==> src/rtl/alu_result_collector.sv <==
// alu_result_collector
//   Sink for the pipelined ALU result stream. Every non-NOP result is
//   captured with its tag and opcode into a first-word-fall-through FIFO
//   that is drained through a valid/ready read port. Result tags are also
//   checked for consecutive order, and drops and sequence errors are flagged.
//
// Ports
//   clk           rising-edge clock
//   reset         asynchronous reset, active-low
//   res           ALU result data
//   out_databits  ALU result tag
//   out_op        ALU result opcode (0=NOP, 1=ADD, 2=SUB, 3=MULT)
//   rd_ready      consumer accepts the head entry
//   clear         synchronous clear of status flags and counters
//   rd_valid      FIFO non-empty
//   rd_res        head entry result (last popped value when empty)
//   rd_tag        head entry tag    (last popped value when empty)
//   rd_op         head entry opcode (last popped value when empty)
//   count         current occupancy, 0..DEPTH
//   overflow      sticky: a result was dropped because the FIFO was full
//   drop_count    saturating count of dropped results
//   seq_error     sticky: a tag arrived out of sequence
//   err_tag       tag that caused the first uncleared sequence error
module alu_result_collector #(
    parameter int WIDTH    = 32,
    parameter int DATABITS = 7,
    parameter int DEPTH    = 8,
    parameter int AW       = 3
) (
    input  logic                clk,
    input  logic                reset,
    input  logic [WIDTH-1:0]    res,
    input  logic [DATABITS-1:0] out_databits,
    input  logic [1:0]          out_op,
    input  logic                rd_ready,
    input  logic                clear,
    output logic                rd_valid,
    output logic [WIDTH-1:0]    rd_res,
    output logic [DATABITS-1:0] rd_tag,
    output logic [1:0]          rd_op,
    output logic [AW:0]         count,
    output logic                overflow,
    output logic [7:0]          drop_count,
    output logic                seq_error,
    output logic [DATABITS-1:0] err_tag
);

    localparam int EW = WIDTH + DATABITS + 2;
    localparam logic [AW:0] FULL_CNT = (AW+1)'(DEPTH);

    logic [EW-1:0]       mem_q [DEPTH];
    logic [AW-1:0]       wr_ptr_q, wr_ptr_d;
    logic [AW-1:0]       rd_ptr_q, rd_ptr_d;
    logic [AW:0]         count_q, count_d;
    logic [EW-1:0]       last_q, last_d;
    logic                overflow_q, overflow_d;
    logic [7:0]          drop_cnt_q, drop_cnt_d;
    logic                seq_err_q, seq_err_d;
    logic [DATABITS-1:0] err_tag_q, err_tag_d;
    logic [DATABITS-1:0] exp_tag_q, exp_tag_d;

    logic          arrival, full, pop, push, drop, mismatch;
    logic [EW-1:0] head;

    assign head     = mem_q[rd_ptr_q];
    assign arrival  = (out_op != 2'd0);
    assign full     = (count_q == FULL_CNT);
    assign rd_valid = (count_q != '0);
    assign pop      = rd_valid && rd_ready;
    // A pop in the same cycle frees the slot the arrival needs.
    assign push     = arrival && (!full || pop);
    assign drop     = arrival && full && !pop;
    assign mismatch = arrival && (out_databits != exp_tag_q);

    always_comb begin
        wr_ptr_d   = wr_ptr_q;
        rd_ptr_d   = rd_ptr_q;
        count_d    = count_q;
        last_d     = last_q;
        overflow_d = overflow_q;
        drop_cnt_d = drop_cnt_q;
        seq_err_d  = seq_err_q;
        err_tag_d  = err_tag_q;
        exp_tag_d  = exp_tag_q;

        if (push) wr_ptr_d = wr_ptr_q + AW'(1);
        if (pop) begin
            rd_ptr_d = rd_ptr_q + AW'(1);
            last_d   = head;
        end
        if (push && !pop)      count_d = count_q + (AW+1)'(1);
        else if (pop && !push) count_d = count_q - (AW+1)'(1);

        if (clear) begin
            overflow_d = 1'b0;
            drop_cnt_d = '0;
            seq_err_d  = 1'b0;
            err_tag_d  = '0;
        end

        // Events override a same-cycle clear; drop_cnt_d is already 0 then.
        if (drop) begin
            overflow_d = 1'b1;
            if (drop_cnt_d != 8'hFF) drop_cnt_d = drop_cnt_d + 8'd1;
        end

        if (mismatch) begin
            seq_err_d = 1'b1;
            if (!seq_err_q || clear) err_tag_d = out_databits;
        end

        // The checker resyncs on every arrival, matched or not.
        if (arrival) exp_tag_d = out_databits + DATABITS'(1);
    end

    always_ff @(posedge clk) begin
        if (push) mem_q[wr_ptr_q] <= {res, out_databits, out_op};
    end

    always_ff @(posedge clk or negedge reset) begin
        if (!reset) begin
            wr_ptr_q   <= '0;
            rd_ptr_q   <= '0;
            count_q    <= '0;
            last_q     <= '0;
            overflow_q <= 1'b0;
            drop_cnt_q <= '0;
            seq_err_q  <= 1'b0;
            err_tag_q  <= '0;
            exp_tag_q  <= '0;
        end else begin
            wr_ptr_q   <= wr_ptr_d;
            rd_ptr_q   <= rd_ptr_d;
            count_q    <= count_d;
            last_q     <= last_d;
            overflow_q <= overflow_d;
            drop_cnt_q <= drop_cnt_d;
            seq_err_q  <= seq_err_d;
            err_tag_q  <= err_tag_d;
            exp_tag_q  <= exp_tag_d;
        end
    end

    // Head entry while non-empty, otherwise the last popped entry.
    assign {rd_res, rd_tag, rd_op} = rd_valid ? head : last_q;

    assign count      = count_q;
    assign overflow   = overflow_q;
    assign drop_count = drop_cnt_q;
    assign seq_error  = seq_err_q;
    assign err_tag    = err_tag_q;

endmodule

==> config.mk <==
export PLATFORM = ihp-sg13g2
export DESIGN_NAME = alu_result_collector
export DESIGN_NICKNAME = d
export VERILOG_FILES = /design/src/rtl/alu_result_collector.sv
export SDC_FILE = /design/constraint.sdc
export NUM_CORES = 1
export LEC_CHECK = 0
export BUFFER_PORTS_ARGS = -buffer_cell sg13g2_buf_2
export CORE_MARGIN = 25
export CORE_UTILIZATION = 61
export CTS_BUF_LIST = sg13g2_buf_4
export DETAILED_ROUTE_END_ITERATION = 16
export PLACE_DENSITY = 0.88
export SLEW_MARGIN = 20
export SYNTH_ARGS = -nofsm -noshare
export SYNTH_HDL_FRONTEND = slang
export SYNTH_SLANG_ARGS = --single-unit
==> constraint.sdc <==
create_clock -name clk -period 1.5 [get_ports clk]
set_input_delay 0.225 -clock clk [delete_from_list [all_inputs] [get_ports clk]]
set_output_delay 0.225 -clock clk [all_outputs]
set_load 0.02 [all_outputs]
* Word-level counts from Yosys, hierarchy flattened
Memory sizes are Yosys's and may differ from the RTL's.
Index checks and enable logic that the tools add are counted.
** Word-level totals
- Latch bits :: 0
- Register bits :: 75
- Output and inout port bits :: 63
- Memories :: 1
- Input port bits :: 45
- ROM bits :: 0
- RAM bits :: 328
- Logic and storage cells :: 51
** Memory list
- mem_q :: depth 8, bits a word 41, read ports 1, clocked after memory_dff 0, wr ports 1, RTL line 51 : logic [EW-1:0] mem_q [DEPTH];
** Operators by class
- $mul :: 0
- Bitwise gates (word level) :: 0
- Shifts and indexed selects :: 0
- Reductions and logical operators :: 18
- Magnitude comparators :: 0
- Mux-type cells :: 14
- Divide/modulo/power cells :: 0
- $add $sub $neg :: 6
- Equal/unequal tests :: 3
** Operator list (number)
- 2-to-1 mux 41 bit :: 1
- 2-to-1 mux 8 bit :: 3
- 2-to-1 mux 7 bit :: 3
- adder 8 x 1 -> 8 bit, second input constant :: 1
- 2-to-1 mux 4 bit :: 2
- inequality test 8 bit, second input constant :: 1
- nonzero test 2 bit :: 4
- adder 7 x 1 -> 7 bit, second input constant :: 1
- logical AND 1 bit :: 7
- inequality test 7 bit :: 1
- adder 3 x 1 -> 3 bit, second input constant :: 2
- 2-to-1 mux 1 bit :: 5
- adder 4 x 1 -> 4 bit, second input constant :: 1
- equality test 4 bit, second input constant :: 1
- zero test 1 bit :: 4
- nonzero test 4 bit :: 1
- subtractor 4 x 1 -> 4 bit, second input constant :: 1
- logical OR 1 bit :: 2

* Logic depth before layout (Yosys ltp)
Gate-level depths: netlist (run 1).
- Depth in word-level cells :: 8
- Gate-level depth with buffers :: 10
- Depth with buffers taken out :: 5

* Worst setup path after synthesis (run 1)
No wires, ideal clock.
- Path type :: register to register
- From :: register count_q[0] (netlist: count[0])
- To :: memory mem_q[3][6] (netlist bit)
- Path slack :: 0.118 ns
- Arrival :: 1.260 ns
- Library setup time :: 0.122 ns
- Data required time :: 1.378 ns
- Clock period less this slack :: 1.382 ns
- Stages on the path, launching flop included :: 11
- Path through :: dfrbpq_1 > buf_16 > or2_2 > buf_8 > or3_2 > nand3_1 > buf_8 > nor3_2 > buf_8 > buf_16 > mux2_1
** On the way
- Longest elaborated chain between the ends :: 6
** RTL lines
- from (decl) :: RTL line 54 : logic [AW:0] count_q, count_d;
- from (signal assigned) :: RTL line 134 : count_q <= count_d;
- equality test 4 bit / nonzero test 4 bit (equally long branches) :: RTL line 67, 68
- zero test 1 bit / logical AND 1 bit (equally long branches) :: RTL line 71, 69
- logical OR 1 bit * :: RTL line 71 : assign push = arrival && (!full || pop);
- logical AND 1 bit * :: RTL line 71
- 2-to-1 mux 1 bit * :: RTL line 117 : if (push) mem_q[wr_ptr_q] <= {res, out_databits, out_op};
- 2-to-1 mux 1 bit (implied by the code) * :: RTL line 117
- to (decl) :: RTL line 51
Every way passes the cells marked *; elsewhere a longest branch is shown, timed or not.

* Worst setup path after layout (run 1)
- From :: register rd_ptr_q[0]
- To :: output port rd_res[12]
** On the way
- Longest elaborated chain between the ends :: 2
** RTL lines
- from (decl) :: RTL line 53 : logic [AW-1:0] rd_ptr_q, rd_ptr_d;
- from (signal assigned) :: RTL line 133 : rd_ptr_q <= rd_ptr_d;
- memory (8 x 41 bit)
- 2-to-1 mux 41 bit :: RTL line 145 : assign {rd_res, rd_tag, rd_op} = rd_valid ? head : last_q;
- to (decl) :: RTL line 38 : output logic [WIDTH-1:0] rd_res,
Every way passes these cells.

==> results of run 1 <==
[layout make-up]
cell class              count  area share [%]
repair buffers            359            12.3
inverters                  15           0.200
clock buffers              97            3.37
multi-input cells         675            30.7
tie cells                 328            5.69
clock inverters            33           0.481
flip-flops and latches    403            47.2
[worst max-delay path, cell delays in order, from the launching register on]
cell,delay [ns]
sg13g2_dfrbpq_2,0.26
sg13g2_buf_16,0.12
sg13g2_buf_16,0.08
sg13g2_mux4_1,0.23
sg13g2_mux2_1,0.16
sg13g2_mux2_1,0.16
sg13g2_buf_2,0.12
[cells by family (layout without fill, tap and decap cells)]
logic type                Yosys count  in the layout  share of synthesized area (%)
muxes                             533            533                           32.3
AOI/OAI and AO/OA                  42             42                           1.16
buffers and inverters             159            504                           6.84
xor gates and xnor gates           21             21                          0.872
and+or+nand+nor                    79             79                           2.29
DFF                               403            403                           56.5
other                               1            328                         0.0208
[power groups by stage]
stage,clock network [µW],logic [µW],registers (µW)
global placement,0,15200,23500
global route,5520,20100,24000
finish,5050,18900,23600
CTS,5050,17200,23500
floorplan,0,12400,22900
detailed placement,0,15600,23700
[synth_stat cells, types with 10 or more instances]
cell type,number
sg13g2_mux4_1,82
sg13g2_inv_1,14
sg13g2_nand2_1,23
sg13g2_buf_1,55
sg13g2_xor2_1,10
sg13g2_a21oi_1,15
sg13g2_buf_16,17
sg13g2_o21ai_1,20
sg13g2_mux2_1,451
sg13g2_buf_2,30
sg13g2_buf_8,28
sg13g2_xnor2_1,11
sg13g2_dfrbpq_1,403
sg13g2_buf_4,14
[stage by stage]
step	setup TNS, ns	cell area (µm²)
floorplan	0	37300
global placement	0	37900
detailed placement	0	37900
CTS	-9.65	40600
global route	-14.73	41800
finish	-9.06	41800
[flip-flops by register name, summed over array words and instances (netlist names)]
name / flops
mem_q: 328
drop_count: 8
err_tag: 7
seq_error: 1
count: 4
wr_ptr_q: 3
exp_tag_q: 7
last_q: 41
overflow: 1
rd_ptr_q: 3
[layer usage]
layer / vias to the layer above / routed length (µm) / track usage (%) / part of all wire (%)
Metal1: 5860 / - / - / -
Metal2: 5274 / 34400 / 22.6 / 56
Metal3: 163 / 25300 / 14.2 / 41
Metal4: 0 / 1320 / 0.0453 / 2.2
Metal5: - / 0 / 0 / 0
[worst min-delay path by stage]
stage / slack, ns / cells past startpoint / to / from
4_1_cts: 0.01 / 3 / err_tag[4] / out_databits[4]
3_3_place_gp: 0.28 / 2 / exp_tag_q[3] / exp_tag_q[3]
2_1_floorplan: 0.27 / 2 / exp_tag_q[3] / exp_tag_q[3]
6_report: 0.04 / 2 / mem_q[5][37] / res[28]
5_1_grt: 0.001 / 2 / mem_q[5][23] / res[14]
3_5_place_dp: 0.28 / 2 / exp_tag_q[6] / exp_tag_q[6]
[repair_timing]
item	in CTS	in global routing
setup buffers	35	41
hold buffers	7	20
endpoints found under the setup margin	42	198
endpoints found under the hold margin	9	51
gates resized for setup	76	59
pin swaps	1	4
[placed cells by master (no fill, tap or decap), drive strengths merged]
cell and n:
mux2 451, buf 429, dfrbpq 403, tiehi 328, mux4 82, inv 48
dlygate4sd3 27, nand2 25, o21ai 20, a21oi 15, xnor2 11, nor3 11
xor2 10, nor2 9, nand3 8, and2 5, a21o 5, and4 3
nor4 3, nor2b 3, or4 2, nand4 2, or2 2, nand2b 2
and3 2, or3 2, a221oi 1, a22oi 1
==> flow_summary.json, run 1 <==
{
  "status": "complete, but fails checks",
  "violations_in_the_final_reports": "max-fanout violations, negative setup slack",
  "pin_count_of_the_biggest_net_entering_global_routing": 17,
  "cellPowerDensity_mw_per_mm2": 1140,
  "switching_power_uw": 11300,
  "rr_worst_depth": 11,
  "pin_count": 108,
  "ys_top_cells_by_area": "sg13g2_dfrbpq_1, sg13g2_mux2_1, sg13g2_mux4_1",
  "effective_utilization_at_floorplan_pct": 62.5,
  "final.setup.worst_slack_ns": -0.278,
  "postSynthCellCount": 1238,
  "cts_inserted_buffers": 86,
  "layout_worst_path_cycle_share_pct": 119,
  "worst_r2r_end": "mem_q[3][36]",
  "fmax_mhz": 562,
  "die_boundary_width_um": 289,
  "irDropWorstVdd_v": 0.0148,
  "share_clk_of_total_power_pct": 10.6,
  "synth_cell_types": 39,
  "sw_frac_of_total_pct": 23.8,
  "synth_sequential_area_ratio_pct": 56.5,
  "area_of_the_multi_input_gates_mm2": 0.0128,
  "gpl.final_weighted_congestion": 0.485,
  "clock_sink_count": 403,
  "clock_tree.root_cell": "sg13g2_buf_4",
  "register_area_mm2": 0.0198,
  "yosysTopAreaCellShare_pct": 56.5,
  "postSynth.topFlopCell": "sg13g2_dfrbpq_1",
  "worst_setup_path_start_kind": "register",
  "worst-slew-pin-transition_ns": 0.469,
  "final_hold_violation_count": 0,
  "comb_power_share_pct": 39.8,
  "skew_ns": 0.0192,
  "post_synth_instance_area_mm2": 0.0350,
  "grt_setup_unrepaired": "true",
  "seqPwrFrac_pct": 49.6,
  "tritoncts_clock_tree": "built",
  "synthToLayoutAreaGrowth_pct": 19.7,
  "final-instance-count-excl-fill": 1910,
  "grt_overflow": 0,
  "critPathLaunch": "rd_ptr_q[0]",
  "cp_data_arrival_time_ns": 1.55,
  "grt_first_pass_wirelength_mm": 90.3,
  "dp_hpwl_mm": 42.7,
  "1st_iter_drt_viols": 537,
  "number_of_global_route_vias_before_repair": 12400,
  "final_period_minus_worst_setup_slack_ns": 1.78,
  "reg2reg_from": "count[3]",
  "nets": 1913,
  "path_class": "register to primary output",
  "drive_gt1_share_pct": 19.5,
  "drc": 0,
  "dp_worst_setup_slack_ns": 0.0279,
  "total_of_endpoints_with_negative_setup_slack_in_the_final_report": 41,
  "dr_total_vias": 11300,
  "port_buffers": 107,
  "worstSkewPairLatency_ns": 0.44,
  "die_area_mm2": 0.0837,
  "max_fanout_violation_count": 1,
  "vias_per_cell": 5.91,
  "post-synth-top-area-cell": "sg13g2_dfrbpq_1",
  "synth-warning-count": 1,
  "final_antenna_net_count": 0,
  "whs_ns": 0.0401,
  "postRouteWirelength_mm": 61.1,
  "post_synth.cell_area_avg_um2": 28.2,
  "final_core_util_pct": 74.8,
  "number_of_antenna_violations_at_the_first_check_in_global_routing": 0,
  "groute.usage.overall_pct": 9.00,
  "die_height_um": 289,
  "floorplan.rows": 62,
  "timing.max_slew.rel_slack_pct": 81.3,
  "drt_first_pass_iters": 5,
  "internal_reg_to_reg_setup_slack_ns": 0.02,
  "min_path_type": "input pin to register",
  "power.static_leakage_uw": 1.26,
  "n_antenna_cell": 0,
  "critPathCapture": "rd_res[12]",
  "crit_path_max_fanout": 7,
  "cp_required_ns": 1.27,
  "n_tap_cell": 0,
  "internal_power_uw": 36200,
  "postSynthRegisterBits": 403,
  "p_total_uw": 47600,
  "slew_viol_final": 0,
  "cts.reportedPaths.clkPinSlew_ns": 0.05,
  "cts_buffer_depth": 3,
  "wl_per_cell_um": 32.0,
  "max-cap-violations": 0,
  "core-area_mm2": 0.0559,
  "placed_cells": 1678,
  "htreeDepth": 4,
  "final.fill_count": 1961,
  "end_kind": "primary output"
}
No activity file was read; power rests on OpenSTA's default activity.
==> run 2: changes to the inputs <==
Settings changed: CORE_ASPECT_RATIO set to 0.75, HOLD_SLACK_MARGIN set to 0.08.
==> run 2 against run 1 <==
The run still ends with max-fanout violations, negative setup slack unresolved; sequential share of layout area grew 0.11 points; clock power grew 2%; critical path depth up 1; die area up 0.30%; largest cell class unchanged.
==> flow_summary.json, run 2 (synthesis gave the netlist of run 1 again) <==
{
  "status": "complete, but fails checks",
  "violations_in_the_final_reports": "max-fanout violations, negative setup slack",
  "worst-slew-pin-transition_ns": 0.458,
  "drc": 0,
  "1st_iter_drt_viols": 620,
  "groute.usage.overall_pct": 9.39,
  "n_tap_cell": 0,
  "area_of_the_multi_input_gates_mm2": 0.0128,
  "number_of_antenna_violations_at_the_first_check_in_global_routing": 0,
  "die_boundary_width_um": 326,
  "seqPwrFrac_pct": 50.5,
  "p_total_uw": 47000,
  "placed_cells": 1681,
  "htreeDepth": 4,
  "final_period_minus_worst_setup_slack_ns": 1.82,
  "grt_first_pass_wirelength_mm": 93.1,
  "vias_per_cell": 6.02,
  "cp_data_arrival_time_ns": 1.60,
  "share_clk_of_total_power_pct": 10.9,
  "number_of_global_route_vias_before_repair": 12400,
  "synthToLayoutAreaGrowth_pct": 19.4,
  "pin_count_of_the_biggest_net_entering_global_routing": 17,
  "crit_path_max_fanout": 6,
  "cts_buffer_depth": 3,
  "grt_setup_unrepaired": "true",
  "effective_utilization_at_floorplan_pct": 62.2,
  "worst_setup_path_start_kind": "register",
  "commonest_non_fill_non_tap_cells_in_the_layout": "sg13g2_mux2_1, sg13g2_dfrbpq_1, sg13g2_tiehi, sg13g2_buf_2, sg13g2_buf_4",
  "final_hold_violation_count": 0,
  "die_height_um": 257,
  "tritoncts_clock_tree": "built",
  "min_path_type": "input pin to register",
  "switching_power_uw": 11500,
  "final.setup.worst_slack_ns": -0.320,
  "postRouteWirelength_mm": 63.7,
  "final_common_cell": "sg13g2_mux2_1",
  "pin_count": 108,
  "n_antenna_cell": 0,
  "dp_worst_setup_slack_ns": -0.0823,
  "cp_required_ns": 1.27,
  "cts.reportedPaths.clkPinSlew_ns": 0.05,
  "drive_gt1_share_pct": 18.8,
  "fmax_mhz": 549,
  "nets": 1906,
  "cellPowerDensity_mw_per_mm2": 1130,
  "cts_inserted_buffers": 82,
  "die_area_mm2": 0.0840,
  "final_core_util_pct": 74.2,
  "clock_sink_count": 403,
  "skew_ns": 0.0356,
  "max-cap-violations": 0,
  "irDropWorstVdd_v": 0.0151,
  "power.static_leakage_uw": 1.29,
  "sw_frac_of_total_pct": 24.4,
  "final_antenna_net_count": 0,
  "drt_first_pass_iters": 4,
  "final-instance-count-excl-fill": 1910,
  "wl_per_cell_um": 33.3,
  "internal_power_uw": 35600,
  "dp_hpwl_mm": 44.0,
  "end_kind": "primary output",
  "core-area_mm2": 0.0562,
  "largest_register": "mem_q",
  "worstSkewPairLatency_ns": 0.46,
  "gpl.final_weighted_congestion": 0.507,
  "port_buffers": 107,
  "layout_worst_path_cycle_share_pct": 121,
  "total_of_endpoints_with_negative_setup_slack_in_the_final_report": 80,
  "path_class": "register to primary output",
  "comb_power_share_pct": 38.6,
  "slew_viol_final": 0,
  "grt_overflow": 0,
  "dr_total_vias": 11500,
  "whs_ns": 0.188,
  "largest_register_ffs": 328,
  "clock_tree.root_cell": "sg13g2_buf_4",
  "max_fanout_violation_count": 1,
  "floorplan.rows": 54,
  "timing.max_slew.rel_slack_pct": 81.7,
  "register_area_mm2": 0.0198,
  "final.fill_count": 1989
}
## run 2: cell types whose count changed in the layout (fill, tap and decap cells not counted), sizes merged
cell,before,now
buf,429,411
dlygate4sd3,27,42
inv,48,51
## run 2: area by class of cell
cell class                 instances  share of cell area (%)
clock buffer                      97                    3.37
clock inverter                    36                   0.500
inverter                          15                   0.200
multi-input combinational        675                    30.8
sequential                       403                    47.3
tie                              328                    5.71
timing repair buffer             356                    12.1
## run 2: repair_timing
action / in CTS / in global routing
setup endpoints to repair: 45 / 93
gates resized for setup: 64 / 43
pin swaps: 0 / 1
cloned: 0 / 0
hold buffers: 42 / 0
hold endpoints to repair: 278 / 0
setup buffers: 22 / 34
## run 2: metrics by stage
stage	area, µm²	TNS, ns
6_report	41700	-11.55
2_1_floorplan	37300	0
3_5_place_dp	37900	-1.44
5_1_grt	41700	-18.90
4_1_cts	40900	-11.10
3_3_place_gp	37900	-0.179
## run 2: final timing paths
path                       cells after the start           end          from  slack, ns
max                                            7     rd_res[9]   rd_ptr_q[0]      -0.32
max in group asynchronous                      4    last_q[24]         reset       0.61
min                                            3   mem_q[7][1]     out_op[1]       0.19
min reg2reg                                    2  exp_tag_q[5]  exp_tag_q[5]       0.30
max reg2reg                                    8  mem_q[3][17]      count[2]      -0.06
min in group asynchronous                      2  exp_tag_q[4]         reset       0.34
## run 2: routing by layer
layer | share of wire, % | track usage [%] | wire length (µm) | vias to the layer above
Metal5 | 0 | 0 | 0 | -
Metal2 | 54 | 23.1 | 34600 | 5499
Metal3 | 44 | 15.3 | 28200 | 160
Metal4 | 1.4 | 0 | 868 | 0
Metal1 | - | - | - | 5848
## run 2: power by group through the flow
stage	Combinational, µW	Clock (µW)	Sequential (µW)
global placement	15200	0	23600
CTS	16700	5070	23600
finish	18100	5140	23700
detailed placement	15500	0	23800
floorplan	12400	0	22900
global route	19200	5560	24100
## run 2: critical path, stage by stage (launching register included)
cell	delay, ns
sg13g2_dfrbpq_2	0.26
sg13g2_buf_8	0.11
sg13g2_buf_16	0.08
sg13g2_buf_16	0.08
sg13g2_mux4_1	0.23
sg13g2_mux2_1	0.16
sg13g2_mux2_1	0.14
sg13g2_buf_8	0.09
